<file path="src/rtl/l2_snack_responder_if.sv">
// L1 D-cache <-> L2 responder bundle: miss requests with retry, snack acks, displacements.
interface l2_snack_responder_if;
    logic       l1tol2_req_valid;
    logic       l1tol2_req_retry;
    logic [2:0] l1tol2_req;
    logic       l2tol1_snack_valid;
    logic [4:0] l2tol1_snack;
    logic       l1tol2_disp_valid;
    logic [2:0] l1tol2_disp;
    logic       illegal_cmd;

    modport master (
        output l1tol2_req_valid, l1tol2_req, l1tol2_disp_valid, l1tol2_disp,
        input  l1tol2_req_retry, l2tol1_snack_valid, l2tol1_snack, illegal_cmd
    );

    modport slave (
        input  l1tol2_req_valid, l1tol2_req, l1tol2_disp_valid, l1tol2_disp,
        output l1tol2_req_retry, l2tol1_snack_valid, l2tol1_snack, illegal_cmd
    );
endinterface

</file>
<file path="src/rtl/l2_snack_responder.sv">
// L2 responder: in-order request queue with fixed lookup latency, one snack ack per request.
// Optional request/displacement counters are built when L2_RESP_STATS_EN is defined.
module l2_snack_responder #(
    parameter int QDEPTH  = 4,
    parameter int LATENCY = 3
) (
    input  logic clk,
    input  logic reset,
    l2_snack_responder_if.slave bus
`ifdef L2_RESP_STATS_EN
    ,
    output logic [15:0] stat_req_s,
    output logic [15:0] stat_req_m,
    output logic [15:0] stat_disp
`endif
);
    localparam int QW = $clog2(QDEPTH);

    localparam logic [2:0] REQ_S = 3'b000;
    localparam logic [2:0] REQ_M = 3'b001;
    localparam logic [4:0] ACK_S = 5'b00100;
    localparam logic [4:0] ACK_M = 5'b00101;

    logic [QW-1:0] wr_ptr;
    logic [QW-1:0] rd_ptr;
    logic [QW:0]   occ;
    logic [QDEPTH-1:0] ent_vld;
    logic          ent_m   [QDEPTH];
    logic [3:0]    ent_tmr [QDEPTH];

    logic accept;
    logic legal;
    logic push;
    logic pop;

    // Retry looks only at registered occupancy, so a same-cycle pop never frees a slot early.
    assign bus.l1tol2_req_retry = (occ == (QW+1)'(QDEPTH));

    assign accept = bus.l1tol2_req_valid && !bus.l1tol2_req_retry;
    assign legal  = (bus.l1tol2_req == REQ_S) || (bus.l1tol2_req == REQ_M);
    assign push   = accept && legal;
    assign pop    = ent_vld[rd_ptr] && (ent_tmr[rd_ptr] == 4'd0);

    always_ff @(posedge clk) begin
        if (reset) begin
            wr_ptr                 <= '0;
            rd_ptr                 <= '0;
            occ                    <= '0;
            ent_vld                <= '0;
            bus.l2tol1_snack_valid <= 1'b0;
            bus.l2tol1_snack       <= '0;
            bus.illegal_cmd        <= 1'b0;
            for (int i = 0; i < QDEPTH; i++) begin
                ent_m[i]   <= 1'b0;
                ent_tmr[i] <= '0;
            end
        end else begin
            for (int i = 0; i < QDEPTH; i++) begin
                if (ent_vld[i] && (ent_tmr[i] != 4'd0))
                    ent_tmr[i] <= ent_tmr[i] - 4'd1;
            end

            if (pop) begin
                ent_vld[rd_ptr] <= 1'b0;
                rd_ptr          <= rd_ptr + 1'b1;
            end

            // The write slot is never the popped head: a full queue holds off push via retry.
            if (push) begin
                ent_vld[wr_ptr] <= 1'b1;
                ent_m[wr_ptr]   <= bus.l1tol2_req[0];
                ent_tmr[wr_ptr] <= 4'(LATENCY - 1);
                wr_ptr          <= wr_ptr + 1'b1;
            end

            case ({push, pop})
                2'b10:   occ <= occ + 1'b1;
                2'b01:   occ <= occ - 1'b1;
                default: ;
            endcase

            bus.l2tol1_snack_valid <= pop;
            bus.l2tol1_snack       <= pop ? (ent_m[rd_ptr] ? ACK_M : ACK_S) : '0;
            bus.illegal_cmd        <= accept && !legal;
        end
    end

`ifdef L2_RESP_STATS_EN
    logic unused_disp;
    assign unused_disp = ^bus.l1tol2_disp;

    always_ff @(posedge clk) begin
        if (reset) begin
            stat_req_s <= '0;
            stat_req_m <= '0;
            stat_disp  <= '0;
        end else begin
            if (push && !bus.l1tol2_req[0] && (stat_req_s != 16'hFFFF))
                stat_req_s <= stat_req_s + 16'd1;
            if (push && bus.l1tol2_req[0] && (stat_req_m != 16'hFFFF))
                stat_req_m <= stat_req_m + 16'd1;
            if (bus.l1tol2_disp_valid && (stat_disp != 16'hFFFF))
                stat_disp <= stat_disp + 16'd1;
        end
    end
`else
    logic unused_disp;
    assign unused_disp = ^{bus.l1tol2_disp_valid, bus.l1tol2_disp};
`endif
endmodule

</file>
<file path="src/flat_wrapper.sv">
// flat-port wrapper written by rule: the top's interface ports become plain ports
module l2_snack_responder_flat 
#(
    parameter int QDEPTH  = 4,
    parameter int LATENCY = 3
)
  (clk, reset, bus_l1tol2_req_valid, bus_l1tol2_req, bus_l1tol2_disp_valid, bus_l1tol2_disp, bus_l1tol2_req_retry, bus_l2tol1_snack_valid, bus_l2tol1_snack, bus_illegal_cmd);
  l2_snack_responder_if bus_i ();
  input  logic clk;
  input  logic reset;
  input wire logic [$bits(bus_i.l1tol2_req_valid)-1:0] bus_l1tol2_req_valid;
  input wire logic [$bits(bus_i.l1tol2_req)-1:0] bus_l1tol2_req;
  input wire logic [$bits(bus_i.l1tol2_disp_valid)-1:0] bus_l1tol2_disp_valid;
  input wire logic [$bits(bus_i.l1tol2_disp)-1:0] bus_l1tol2_disp;
  output wire logic [$bits(bus_i.l1tol2_req_retry)-1:0] bus_l1tol2_req_retry;
  output wire logic [$bits(bus_i.l2tol1_snack_valid)-1:0] bus_l2tol1_snack_valid;
  output wire logic [$bits(bus_i.l2tol1_snack)-1:0] bus_l2tol1_snack;
  output wire logic [$bits(bus_i.illegal_cmd)-1:0] bus_illegal_cmd;
  assign bus_i.l1tol2_req_valid = bus_l1tol2_req_valid;
  assign bus_i.l1tol2_req = bus_l1tol2_req;
  assign bus_i.l1tol2_disp_valid = bus_l1tol2_disp_valid;
  assign bus_i.l1tol2_disp = bus_l1tol2_disp;
  assign bus_l1tol2_req_retry = bus_i.l1tol2_req_retry;
  assign bus_l2tol1_snack_valid = bus_i.l2tol1_snack_valid;
  assign bus_l2tol1_snack = bus_i.l2tol1_snack;
  assign bus_illegal_cmd = bus_i.illegal_cmd;
  l2_snack_responder #(.QDEPTH(QDEPTH), .LATENCY(LATENCY)) u_core (.clk(clk), .reset(reset), .bus(bus_i));
endmodule
</file>
<file path="config.mk">
export PLATFORM = ihp-sg13g2
export DESIGN_NAME = l2_snack_responder_flat
export DESIGN_NICKNAME = d
export VERILOG_FILES = /design/src/rtl/l2_snack_responder_if.sv /design/src/rtl/l2_snack_responder.sv /design/src/flat_wrapper.sv
export SDC_FILE = /design/constraint.sdc
export NUM_CORES = 1
export LEC_CHECK = 0
export BUFFER_PORTS_ARGS = -buffer_cell sg13g2_buf_2
export CORE_MARGIN = 18
export CORE_UTILIZATION = 45
export CTS_BUF_LIST = sg13g2_buf_4
export DETAILED_ROUTE_END_ITERATION = 10
export HOLD_SLACK_MARGIN = 0.02
export MAX_ROUTING_LAYER = Metal4
export PLACE_DENSITY = 0.69
export SYNTH_ARGS = -nofsm -noshare
export SYNTH_HDL_FRONTEND = slang
export SYNTH_SLANG_ARGS = --single-unit
</file>
<file path="constraint.sdc">
create_clock -name clk -period 1.6 [get_ports clk]
set_input_delay 0.08 -clock clk [delete_from_list [all_inputs] [get_ports clk]]
set_output_delay 0.08 -clock clk [all_outputs]
set_load 0.02 [all_outputs]
</file>
-- Word-level counts from Yosys, hierarchy flattened
Memories as Yosys holds them, arrays and structs flattened. A register that Yosys moved wholly into a read port is not among the register bits.
Cells that the tools add are included.
- register bits: 18
- bits in writable memories: 20
- input port bits: 10
- output and inout port bits: 8
- word-level logic and storage cells: 94
- memories: 2
- add/sub/neg operators: 8
- magnitude comparators: 4
- equal/unequal tests: 4
- muxes and demuxes: 39
- bitwise gates (word level): 8
- reduce and logical (&&, ||, !) cells: 22
- memories (name ; words ; width ; read ports ; clocked after Yosys merged registers in ; write ports ; RTL line ; RTL):
    u_core.ent_tmr ; 4 ; 4 ; 5 ; 1 ; 5 ; l2_snack_responder.sv:29 ; logic [3:0] ent_tmr [QDEPTH];
    u_core.ent_m ; 4 ; 1 ; 1 ; 1 ; 4 ; l2_snack_responder.sv:28 ; logic ent_m [QDEPTH];
- operators by type and width (kind ; count):
    4-bit 2-to-1 mux ; 7
    1-bit 2-to-1 mux ; 23
    4-bit nonzero test ; 4
    4-bit by 1-bit subtractor with 4-bit output, second input constant ; 4
    1-bit logical AND ; 10
    2-bit 2-to-1 mux ; 5
    2-bit by 3-bit < comparator with 1-bit output, second input constant ; 2
    3-bit case mux with 2 select lines ; 1
    2-bit by 1-bit adder with 2-bit output, second input constant ; 2
    4-bit bitwise AND ; 1
    1-bit demux with 2-bit select ; 2
    2-bit by 1-bit >= comparator with 1-bit output, second input constant ; 2
    4-bit logical NOT ; 1
    4-bit NOT ; 1
    1-bit OR ; 4
    4-bit OR ; 1
    3-bit by 1-bit adder with 3-bit output, second input constant ; 1
    3-bit by 1-bit == test with 1-bit output, second input constant ; 1
    3-bit == test, second input constant ; 1
    3-bit logical NOT ; 1
    3-bit by 1-bit subtractor with 3-bit output, second input constant ; 1
    1-bit binary-select mux with 2-bit select ; 1
    2-bit by 1-bit == test with 1-bit output, second input constant ; 1
    2-bit == test, second input constant ; 1
    6 further kinds ; 7

-- Longest topological paths before layout
Gate-level depths: netlist of run 1.
- depth after elaboration: 10
- depth in mapped cells: 6
- gate-level depth less buffers: 5

-- Least setup slack after synthesis of run 1
No wires, ideal clock.
- path kind: register to register
- start: memory u_core.ent_tmr[3][3]
- end: register u_core.occ[2]
- data arrival time: 0.977 ns
- required time: 1.478 ns
- setup slack: 0.501 ns
- stages on the path, launching flop included: 7
- path buffers: 1
- cells stage by stage: dfrbpq_1 -> or4_1 -> a22oi_1 -> nand3b_1 -> buf_4 -> mux2_1 -> mux2_1
- RTL lines (element ; RTL line ; RTL):
    start, declared ; l2_snack_responder.sv:29 ;
    end signal, assigned ; l2_snack_responder.sv:77 ; 2'b10: occ <= occ + 1'b1;
    end signal, assigned ; l2_snack_responder.sv:78 ; 2'b01: occ <= occ - 1'b1;
    end, declared ; l2_snack_responder.sv:26 ; logic [QW:0] occ;

==> results.py, run 1 <==
metrics = {
    "grt": {
        "antenna_found_initial": 0,
        "grt_pass1_vias": 1390,
        "grt_pass1_wl_mm": 7.52,
        "grt_max_degree": 9,
        "grt_util_all_layers": 0.0647,
        "overflow": 0,
    },
    "sta": {
        "setup_tns_ns": 0,
        "report.final.slew_viol_count": 0,
        "relSlewSlack": 0.840,
        "tightest_slew_ns": 0.401,
        "layout_setup_ws_ns": 0.223,
        "drv_fanout": 0,
        "setup_viol": 0,
        "fin_crit_ns": 1.38,
        "fmax_mhz": 726,
        "rsz0062_at_grt": "false",
        "hold_viol": 0,
        "post-route-period-util": 0.861,
        "finClkSkew_ns": 0.00423,
    },
    "power": {
        "netSwitchingFraction": 0.153,
        "p_int_w": 0.00152,
        "p_per_area_mw_per_mm2": 468,
        "switchingPower_w": 0.000274,
        "power_frac_comb": 0.050,
        "ir_worst_vdd_mv": 4.21,
        "p_seq_frac": 0.714,
        "leakage_nw": 217,
        "pwr-share-clk": 0.236,
    },
    "clocking": {
        "cts_tree": "built",
        "cts_buffers": 9,
        "ctsResizeCount": 0,
        "cts_setup_buffers": 0,
        "cts_num_sinks": 37,
        "clockBufferDepth": 2,
        "clk_latency_ns": 0.22,
        "path_clk_slew_ns": 0.04,
        "cts.htree.levels": 3,
        "cts_hold_buf": 1,
        "root_buffer": "buf_4",
    },
    "critical_path": {
        "crit_path_end_kind": "flip-flop",
        "worst_ep_arrival_time_ns": 1.47,
        "start_kind": "flip-flop",
        "slowest_delay_ns": 0.32,
        "cp_max_fo": 5,
        "cp.required_ns": 1.69,
        "crit_type": "reg -> reg",
        "cpMostUsedCell": "nor3_1",
        "crit_slowest_cell": "nand3b_1",
        "crit_chain": "nor3_1 > a221oi_1 > nand3b_1 > buf_1 > and3_1 > nor3_1",
        "regToRegSetupSlack_ns": 0.22,
    },
    "layout": {
        "final_util": 0.539,
        "area_delta_synth_final_pct": 15.3,
        "stdcell_count": 252,
        "antenna_cells": 0,
        "fill_cells": 415,
        "nets": 261,
        "final_cell_mix": "dfrbpq_1, tiehi, a21oi_1",
        "drive_above_1_share": 0.0833,
        "final_area_sq_mm": 0.00383,
    },
    "floorplan": {
        "n_tap_cell": 0,
        "die_y_microns": 122,
        "fp-row-count": 22,
        "ioPinCount": 18,
        "fp.dieW_microns": 122,
        "core_sq_mm": 0.00711,
        "start_util": 0.468,
        "die_area_sq_mm": 0.0149,
    },
    "routing": {
        "route.metal4.wl_microns": 57,
        "top_layer": "Metal4",
        "drtIter0Drc": 76,
        "antenna_left": 0,
        "wl_per_cell_microns": 17.8,
        "vias": 1371,
        "dr.pass1.iters": 4,
        "viasPerCell": 5.44,
        "wl_mm": 4.50,
        "routedLengthmetal2_mm": 2.46,
        "drc": 0,
        "routed-wl-metal3_mm": 1.98,
    },
    "placed_design": {
        "dp_slack_ns": 0.225,
        "post_dp_cell_area_sq_mm": 0.00367,
        "place_inst": 239,
        "dpl.hpwl_mm": 3.38,
        "gp_congestion": 0.581,
        "port_buffers": 10,
    },
    "synth": {
        "yosysSeqAreaShare": 0.545,
        "ys_seq_elements": 37,
        "netlist_area_sq_mm": 0.00332,
        "syn_area_per_cell_sq_um": 17.3,
        "syn_inst": 192,
        "yosysUniqueCellTypes": 29,
        "yosys_warnings": 1,
    },
    "min_path": {
        "hold_path_class": "in -> reg",
    },
    "run": {
        "maxCapViolations": 0,
    },
    "outcome": {
        "status": "finished clean",
    },
}
[sequential cells by signal, indices dropped and copies added (netlist names), named ones only]
signal / cells
u_core.occ: 3
u_core.wr_ptr: 2
u_core.bus.l2tol1_snack_valid: 1
u_core.bus.l2tol1_snack: 2
u_core.ent_tmr: 16
u_core.ent_vld: 4
u_core.rd_ptr: 2
u_core.bus.illegal_cmd: 1
u_core.ent_m: 4
[layer usage]
layer	vias up	global-route usage
Metal1	783	-
Metal2	572	0.109
Metal5	-	-
Metal3	16	0.0805
Metal4	0	0
[layout make-up]
| cell class | instances | area [sq um] | area share |
|---|---|---|---|
| clock buffers | 9 | 131 | 0.0341 |
| repair buffers | 17 | 151 | 0.0393 |
| multi-input cells | 138 | 1390 | 0.362 |
| tie cells | 40 | 290 | 0.0758 |
| flip-flops and latches | 37 | 1810 | 0.473 |
| inverters | 8 | 43.5 | 0.0114 |
| clock inverters | 3 | 16.3 | 0.00426 |
[power groups by stage]
| stage | combinational (W) | sequential (W) | clock [W] |
|---|---|---|---|
| global placement | 0.0000853 | 0.00129 | 0 |
| global route | 0.000100 | 0.00128 | 0.000473 |
| CTS | 0.0000876 | 0.00128 | 0.000437 |
| finish | 0.0000887 | 0.00128 | 0.000424 |
| floorplan | 0.0000681 | 0.00129 | 0 |
| detailed placement | 0.0000858 | 0.00129 | 0 |
[worst paths after layout]
check	cells past startpoint	end	start
min	3	u_core.ent_m[0]$_SDFFCE_PN0P_	bus_l1tol2_req[0]
max reg2reg	6	u_core.occ[0]$_SDFFE_PP0P_	u_core.ent_tmr[0][2]$_SDFFE_PP0P_
min reg2reg	2	u_core.ent_tmr[1][3]$_SDFFE_PP0P_	u_core.ent_tmr[1][3]$_SDFFE_PP0P_
max	6	u_core.occ[0]$_SDFFE_PP0P_	u_core.ent_tmr[0][2]$_SDFFE_PP0P_
[synth_stat cells]
cell type / number / area share
nand2_1: 7 / 0.015
a221oi_1: 1 / 0.0044
or2_2: 1 / 0.0033
a21oi_1: 23 / 0.063
mux2_1: 5 / 0.027
nand4_1: 5 / 0.016
nand3b_1: 2 / 0.0076
buf_1: 5 / 0.011
tielo: 1 / 0.0022
nand3_1: 2 / 0.0055
nor2b_1: 9 / 0.025
mux4_1: 2 / 0.023
or3_2: 1 / 0.0044
or2_1: 2 / 0.0055
and2_1: 4 / 0.011
buf_4: 2 / 0.0087
and3_1: 1 / 0.0038
nor3_1: 18 / 0.049
or4_1: 3 / 0.013
xnor2_1: 2 / 0.0087
inv_1: 8 / 0.013
nand2b_1: 14 / 0.038
dfrbpq_1: 37 / 0.55
a21o_1: 3 / 0.011
nor4_1: 1 / 0.0033
o21ai_1: 15 / 0.041
a22oi_1: 1 / 0.0033
nor2_1: 16 / 0.035
tiehi: 1 / 0.0022
[cells by family (layout without fill, tap and decap cells)]
kind of cell	count (synthesis)	in the layout	synth area share
flip-flops	37	37	0.545
AND/OR/NAND/NOR	86	86	0.236
AO/OA/AOI/OAI	43	43	0.123
other	2	40	0.00437
multiplexers	7	7	0.0502
buffers and inverters	15	37	0.0328
XOR/XNOR	2	2	0.00873
[critical path, delay by kind of cell (launching register included)]
| family | cells | cell delay [ns] |
|---|---|---|
| DFF | 1 | 0.21 |
| and+or+nand+nor | 4 | 0.71 |
| AOI/OAI and AO/OA | 1 | 0.15 |
| buffers and inverters | 1 | 0.18 |
[per-stage QoR]
step	total power, W	hold slack, ns
4_1_cts	0.00180	0.0469
2_1_floorplan	0.00136	0.189
3_3_place_gp	0.00138	0.226
6_report	0.00179	0.0554
5_1_grt	0.00185	0.0431
3_5_place_dp	0.00138	0.224
No activity file was read; power rests on OpenSTA's default activity.
==> run 2: changes to the inputs <==
--- a/config.mk
+++ b/config.mk
@@ -13,6 +13,7 @@
 export HOLD_SLACK_MARGIN = 0.02
 export MAX_ROUTING_LAYER = Metal4
 export PLACE_DENSITY = 0.69
+export SETUP_SLACK_MARGIN = 0.3
 export SYNTH_ARGS = -nofsm -noshare
 export SYNTH_HDL_FRONTEND = slang
 export SYNTH_SLANG_ARGS = --single-unit
==> run 2 against run 1 <==
Power about the same. Critical path depth increased by 1. Routed wire length up 1.7%. Combinational power grew 3.2%. Utilization up 0.87 points. Non-clock buffer count rose by 3. Critical path type unchanged. Largest cell class unchanged. Highest routed layer unchanged.
==> results.py, run 2 (same netlist as run 1, synthesis figures left out) <==
metrics = {
    "outcome": {
        "status": "finished clean",
    },
    "routing": {
        "routed-wl-metal3_mm": 2.02,
        "drc": 0,
        "vias": 1378,
        "routedLengthmetal2_mm": 2.53,
        "wl_per_cell_microns": 17.9,
        "antenna_left": 0,
        "route.metal4.wl_microns": 20,
        "viasPerCell": 5.40,
        "dr.pass1.iters": 4,
        "drtIter0Drc": 61,
        "wl_mm": 4.57,
    },
    "sta": {
        "setup_tns_ns": 0,
        "tightest_slew_ns": 0.265,
        "finClkSkew_ns": 0.00407,
        "rsz0062_at_grt": "true",
        "post-route-period-util": 0.760,
        "fmax_mhz": 822,
        "fin_crit_ns": 1.22,
        "drv_fanout": 0,
        "report.final.slew_viol_count": 0,
        "setup_viol": 0,
        "timing.hold.ws_ns": 0.0579,
        "relSlewSlack": 0.894,
        "hold_viol": 0,
    },
    "layout": {
        "largest_register_ffs": 16,
        "drive_above_1_share": 0.102,
        "top_register": "u_core.ent_tmr",
        "nets": 264,
        "final_cell_mix": "dfrbpq_1, tiehi, a21oi_1",
        "area_delta_synth_final_pct": 17.1,
        "largestRegisters": "u_core.ent_tmr x16, u_core.ent_m x4, u_core.ent_vld x4",
        "antenna_cells": 0,
    },
    "floorplan": {
        "die_area_sq_mm": 0.0149,
        "n_tap_cell": 0,
        "die_y_microns": 122,
        "core_sq_mm": 0.00711,
        "fp.dieW_microns": 122,
        "ioPinCount": 18,
        "fp-row-count": 22,
        "start_util": 0.468,
    },
    "clocking": {
        "cts_buffers": 9,
        "path_clk_slew_ns": 0.04,
        "clockBufferDepth": 2,
        "root_buffer": "buf_4",
        "cts.htree.levels": 3,
        "cts_num_sinks": 37,
        "cts_tree": "built",
        "clk_latency_ns": 0.22,
    },
    "critical_path": {
        "crit_type": "reg -> reg",
        "cp.depth": 7,
        "cp-startpoint": "u_core.ent_tmr[3][3]$_SDFFE_PP0P_",
        "regToRegSetupSlack_ns": 0.38,
        "crit_slowest_cell": "or4_1",
        "cp_max_fo": 5,
        "critPathBufInv": 2,
        "crit_chain": "or4_1 > a22oi_1 > nand3b_1 > buf_4 > buf_1 > and3_1 > nor3_1",
        "ff2ff_path_depth": 7,
        "start_kind": "flip-flop",
        "worstSetupEndpoint": "u_core.occ[0]$_SDFFE_PP0P_",
        "crit_path_end_kind": "flip-flop",
        "slowest_delay_ns": 0.23,
        "timing.rr.end": "u_core.occ[0]$_SDFFE_PP0P_",
        "cp_top_family": "simple AND/OR/NAND/NOR gates",
        "r2r-start": "u_core.ent_tmr[3][3]$_SDFFE_PP0P_",
        "cp.required_ns": 1.69,
        "worst_ep_arrival_time_ns": 1.30,
    },
    "min_path": {
        "hold_path_class": "in -> reg",
    },
    "placed_design": {
        "port_buffers": 10,
        "dpl.hpwl_mm": 3.38,
        "gp_congestion": 0.581,
    },
    "grt": {
        "grt_util_all_layers": 0.0651,
        "grt_pass1_vias": 1393,
        "grt_max_degree": 9,
        "antenna_found_initial": 0,
        "overflow": 0,
        "grt_pass1_wl_mm": 7.55,
    },
    "power": {
        "p_per_area_mw_per_mm2": 461,
        "ir_worst_vdd_mv": 5.84,
        "leakage_nw": 214,
    },
    "run": {
        "maxCapViolations": 0,
    },
}
run 2: report_power, final:
part / internal, W / switching (W)
Sequential: 0.00127 / 0.0000108
Clock: 0.000212 / 0.000210
Combinational: 0.0000389 / 0.0000526
run 2: how the worst min path moves through the flow:
stage / depth (start not counted) / from / end / slack (ns)
after floorplan: 2 / bus_l1tol2_req[0] / u_core.ent_m[0]$_SDFFCE_PN0P_ / 0.19
after global placement: 2 / reset / u_core.ent_tmr[2][1]$_SDFFE_PP1P_ / 0.23
after detailed placement: 2 / reset / u_core.ent_tmr[2][1]$_SDFFE_PP1P_ / 0.22
after CTS: 3 / bus_l1tol2_req[0] / u_core.ent_m[0]$_SDFFCE_PN0P_ / 0.05
after global routing: 3 / bus_l1tol2_req[0] / u_core.ent_m[0]$_SDFFCE_PN0P_ / 0.04
final: 3 / bus_l1tol2_req[0] / u_core.ent_m[0]$_SDFFCE_PN0P_ / 0.06
run 2: cell type report:
cell class                 count  area (sq um)
multi-input combinational    138          1410
sequential                    37          1810
tie                           40           290
timing repair buffer          20           187
clock inverter                 3          16.3
clock buffer                   9           131
inverter                       8          43.5
fill                         412          3210
run 2: stage by stage:
stage | worst slack [ns] | utilization | total power (W) | cells | instance area [sq um]
floorplan | 0.501 | - | 0.00136 | 230 | 3600
global placement | 0.240 | 0.516 | 0.00138 | 239 | 3670
detailed placement | 0.225 | 0.516 | 0.00138 | 239 | 3670
CTS | 0.346 | 0.541 | 0.00180 | 253 | 3850
global route | 0.273 | 0.548 | 0.00186 | 255 | 3890
finish | 0.384 | 0.548 | 0.00179 | 255 | 3890
run 2: worst register-to-register path: stages, from the launching register on:
cell and delay (ns):
dfrbpq_1 0.21, or4_1 0.23, a22oi_1 0.11, nand3b_1 0.11, buf_4 0.11, buf_1 0.11, and3_1 0.09, nor3_1 0.10
run 2: metal layers:
layer,global-route usage,share of wire,up-vias
Metal3,0.0805,0.44,8
Metal4,0,0.0044,0
Metal5,-,0,-
Metal2,0.110,0.55,582
Metal1,-,-,788
run 2: what timing repair did:
action                                  in CTS  in global routing
hold endpoints to repair                     2                  0
pin swaps                                    0                  2
endpoints found under the setup margin       9                 16
resized for setup                            0                  3
hold buffers                                 1                  0
setup buffers                                1                  2
==> run 3: changes to the inputs <==
--- a/config.mk
+++ b/config.mk
@@ -5,6 +5,7 @@
 export SDC_FILE = /design/constraint.sdc
 export NUM_CORES = 1
 export LEC_CHECK = 0
+export ABC_AREA = 1
 export BUFFER_PORTS_ARGS = -buffer_cell sg13g2_buf_2
 export CORE_MARGIN = 18
 export CORE_UTILIZATION = 45
==> constraint.sdc (replaced) <==
create_clock -name clk -period 1.23 [get_ports clk]
set_input_delay 0.0615 -clock clk [delete_from_list [all_inputs] [get_ports clk]]
set_output_delay 0.0615 -clock clk [all_outputs]
set_load 0.02 [all_outputs]
==> run 3 against run 2 <==
Synthesized cell count grew 14%. Power grew 39%. Non-clock buffer count up 40. Clock skew up 0.0044 ns. Combinational power up 140%. Largest cell class unchanged. Routed wire length up 32%. Via count increased by 20%. Die area rose by 0.23%. Register-to-register slack got worse by 0.36 ns. Critical path depth up 1. Clock power increased by 38%.
==> results.py, run 3 <==
metrics = {
    "outcome": {
        "status": "finished clean",
    },
    "power": {
        "netSwitchingFraction": 0.178,
        "switchingPower_w": 0.000446,
        "p_per_area_mw_per_mm2": 567,
        "pwr-share-clk": 0.233,
        "power_frac_comb": 0.089,
        "p_int_w": 0.00206,
        "p_seq_frac": 0.677,
        "ir_worst_vdd_mv": 4.99,
        "leakage_nw": 187,
    },
    "routing": {
        "wl_mm": 6.02,
        "drtIter0Drc": 88,
        "routed-wl-metal3_mm": 2.27,
        "routedLengthmetal2_mm": 3.60,
        "drc": 0,
        "antenna_left": 0,
        "route.metal4.wl_microns": 149,
        "dr.pass1.iters": 4,
        "vias": 1651,
        "wl_per_cell_microns": 18.4,
        "viasPerCell": 5.05,
    },
    "clocking": {
        "cts_tree": "built",
        "clockBufferDepth": 2,
        "cts_num_sinks": 37,
        "cts_buffers": 9,
        "root_buffer": "buf_4",
        "cts.htree.levels": 3,
        "clk_latency_ns": 0.24,
        "path_clk_slew_ns": 0.04,
    },
    "critical_path": {
        "cpMostUsedCell": "nand3_1",
        "crit_type": "reg -> reg",
        "worst_ep_arrival_time_ns": 1.32,
        "cp.required_ns": 1.34,
        "r2r-start": "u_core.ent_tmr[2][0]$_SDFFE_PP0P_",
        "cp-startpoint": "u_core.ent_tmr[2][0]$_SDFFE_PP0P_",
        "crit_chain": "nor2_2 > nand4_1 > nand3_1 > nand3_1 > buf_8 > buf_2 > o21ai_1 > a21oi_1",
        "crit_path_end_kind": "flip-flop",
        "start_kind": "flip-flop",
        "cp_max_fo": 8,
        "crit_slowest_cell": "dfrbpq_2",
        "critPathBufInv": 2,
        "slowest_delay_ns": 0.19,
        "cp_top_family": "simple AND/OR/NAND/NOR gates",
    },
    "layout": {
        "multi_input_area_sq_mm": 0.00139,
        "top_register": "u_core.ent_tmr",
        "area_delta_synth_final_pct": 32.4,
        "final_cell_mix": "buf_1, tiehi, inv_1",
        "largestRegisters": "u_core.ent_tmr x16, u_core.ent_m x4, u_core.ent_vld x4",
        "antenna_cells": 0,
        "nets": 332,
        "fill_cells": 393,
        "layout_commonest_cell": "buf_1",
        "final_util": 0.621,
        "largest_register_ffs": 16,
        "drive_above_1_share": 0.257,
        "seq_area_sq_mm": 0.00183,
    },
    "sta": {
        "fmax_mhz": 830,
        "finClkSkew_ns": 0.00846,
        "rsz0062_at_grt": "true",
        "fin_crit_ns": 1.20,
        "setup_viol": 0,
        "tightest_slew_ns": 0.169,
        "timing.hold.ws_ns": 0.0772,
        "relSlewSlack": 0.932,
        "post-route-period-util": 0.979,
        "report.final.slew_viol_count": 0,
        "drv_fanout": 0,
        "hold_viol": 0,
    },
    "grt": {
        "overflow": 0,
        "grt_pass1_wl_mm": 9.35,
        "antenna_found_initial": 0,
        "grt_max_degree": 9,
        "grt_pass1_vias": 1640,
        "grt_util_all_layers": 0.0823,
    },
    "synth": {
        "netlist_area_sq_mm": 0.00333,
        "ys_top_cells_by_count": "dfrbpq_1, inv_1, nand2_1, nor2_1, a21oi_1",
        "synth_area_leaders": "dfrbpq_1, inv_1, nand2_1",
        "yosysTopAreaCell": "dfrbpq_1",
        "yosysMostFrequentCell": "dfrbpq_1",
        "yosys_warnings": 1,
        "ys_seq_elements": 37,
        "syn_area_per_cell_sq_um": 15.2,
        "yosysSeqAreaShare": 0.544,
        "syn_inst": 219,
        "synth-main-ff-cell": "dfrbpq_1",
        "netlist.area_leader.share": 0.544,
        "yosysUniqueCellTypes": 26,
    },
    "floorplan": {
        "n_tap_cell": 0,
        "fp.dieW_microns": 122,
        "core_sq_mm": 0.00711,
        "ioPinCount": 18,
        "start_util": 0.469,
        "die_area_sq_mm": 0.0149,
        "die_y_microns": 122,
        "fp-row-count": 22,
    },
    "placed_design": {
        "port_buffers": 10,
        "gp_congestion": 0.600,
        "dpl.hpwl_mm": 3.93,
    },
    "run": {
        "maxCapViolations": 0,
    },
    "min_path": {
        "hold_path_class": "in -> reg",
        "hold_start": "bus_l1tol2_req[2]",
    },
}
[run 3: cell count changes after synthesis, sizes merged, moves of 3 or more]
cell / before / now
nor2: 16 / 25
and2: 4 / 1
nand2b: 14 / 5
a21o: 3 / 0
inv: 8 / 33
mux2: 5 / 0
a21oi: 23 / 18
nor2b: 9 / 6
nand3: 2 / 15
or4: 3 / 0
nand2: 7 / 27
[run 3: kinds of logic after synthesis]
group	count (synthesis)	share of synthesized area
XOR/XNOR	5	0.0218
flip-flops	37	0.544
AND/OR/NAND/NOR	103	0.269
AO/OA/AOI/OAI	33	0.0908
buffers and inverters	39	0.0702
other	2	0.00435
[run 3: timing repair]
item | in CTS | in global routing
hold buffers | 1 | 0
setup endpoints to repair | 35 | 37
pin swaps | 16 | 14
endpoints found under the hold margin | 1 | 0
setup buffers | 27 | 11
resized for setup | 33 | 18
[run 3: path summary, 6_finish.rpt]
path         cells past startpoint  slack [ns]                                end
max                              8        0.03       u_core.ent_vld[3]$_SDFF_PP0_
max reg2reg                      8        0.03       u_core.ent_vld[3]$_SDFF_PP0_
min reg2reg                      2        0.30  u_core.ent_tmr[2][3]$_SDFFE_PP0P_
min                              3        0.08  u_core.bus.illegal_cmd$_SDFF_PP0_
[run 3: layout make-up]
type	count	area share
flip-flops and latches	37	0.415
multi-input cells	141	0.315
repair buffers	60	0.118
tie cells	40	0.0658
inverters	33	0.0489
clock buffers	9	0.0296
clock inverters	7	0.00863
[run 3: worst reg2reg max path, stage delays in order (launching register included)]
cell	delay, ns
dfrbpq_2	0.19
nor2_2	0.09
nand4_1	0.15
nand3_1	0.08
nand3_1	0.17
buf_8	0.14
buf_2	0.08
o21ai_1	0.12
a21oi_1	0.08
[run 3: power groups by stage]
| stage | clock, W | sequential (W) | combinational, W |
|---|---|---|---|
| detailed placement | 0 | 0.00171 | 0.000156 |
| floorplan | 0 | 0.00171 | 0.000117 |
| finish | 0.000584 | 0.00169 | 0.000223 |
| global placement | 0 | 0.00171 | 0.000154 |
| global route | 0.000639 | 0.00170 | 0.000251 |
| CTS | 0.000599 | 0.00169 | 0.000202 |
[run 3: stage by stage]
step	total power [W]	TNS, ns	setup WS (ns)	cells	instance area [sq um]
after floorplan	0.00183	0	0.254	257	3620
after global placement	0.00186	0	0.104	272	3750
after detailed placement	0.00187	0	0.0730	272	3750
after CTS	0.00249	0	0.125	316	4260
after global routing	0.00259	-0.162	-0.0493	327	4410
final	0.00250	0	0.0257	327	4410
[run 3: per-layer routing]
metal / global-route usage / vias up / share of wire
Metal1: - / 909 / -
Metal2: 0.160 / 710 / 0.60
Metal3: 0.0852 / 32 / 0.38
Metal4: 0.00128 / 0 / 0.025
Metal5: - / - / 0
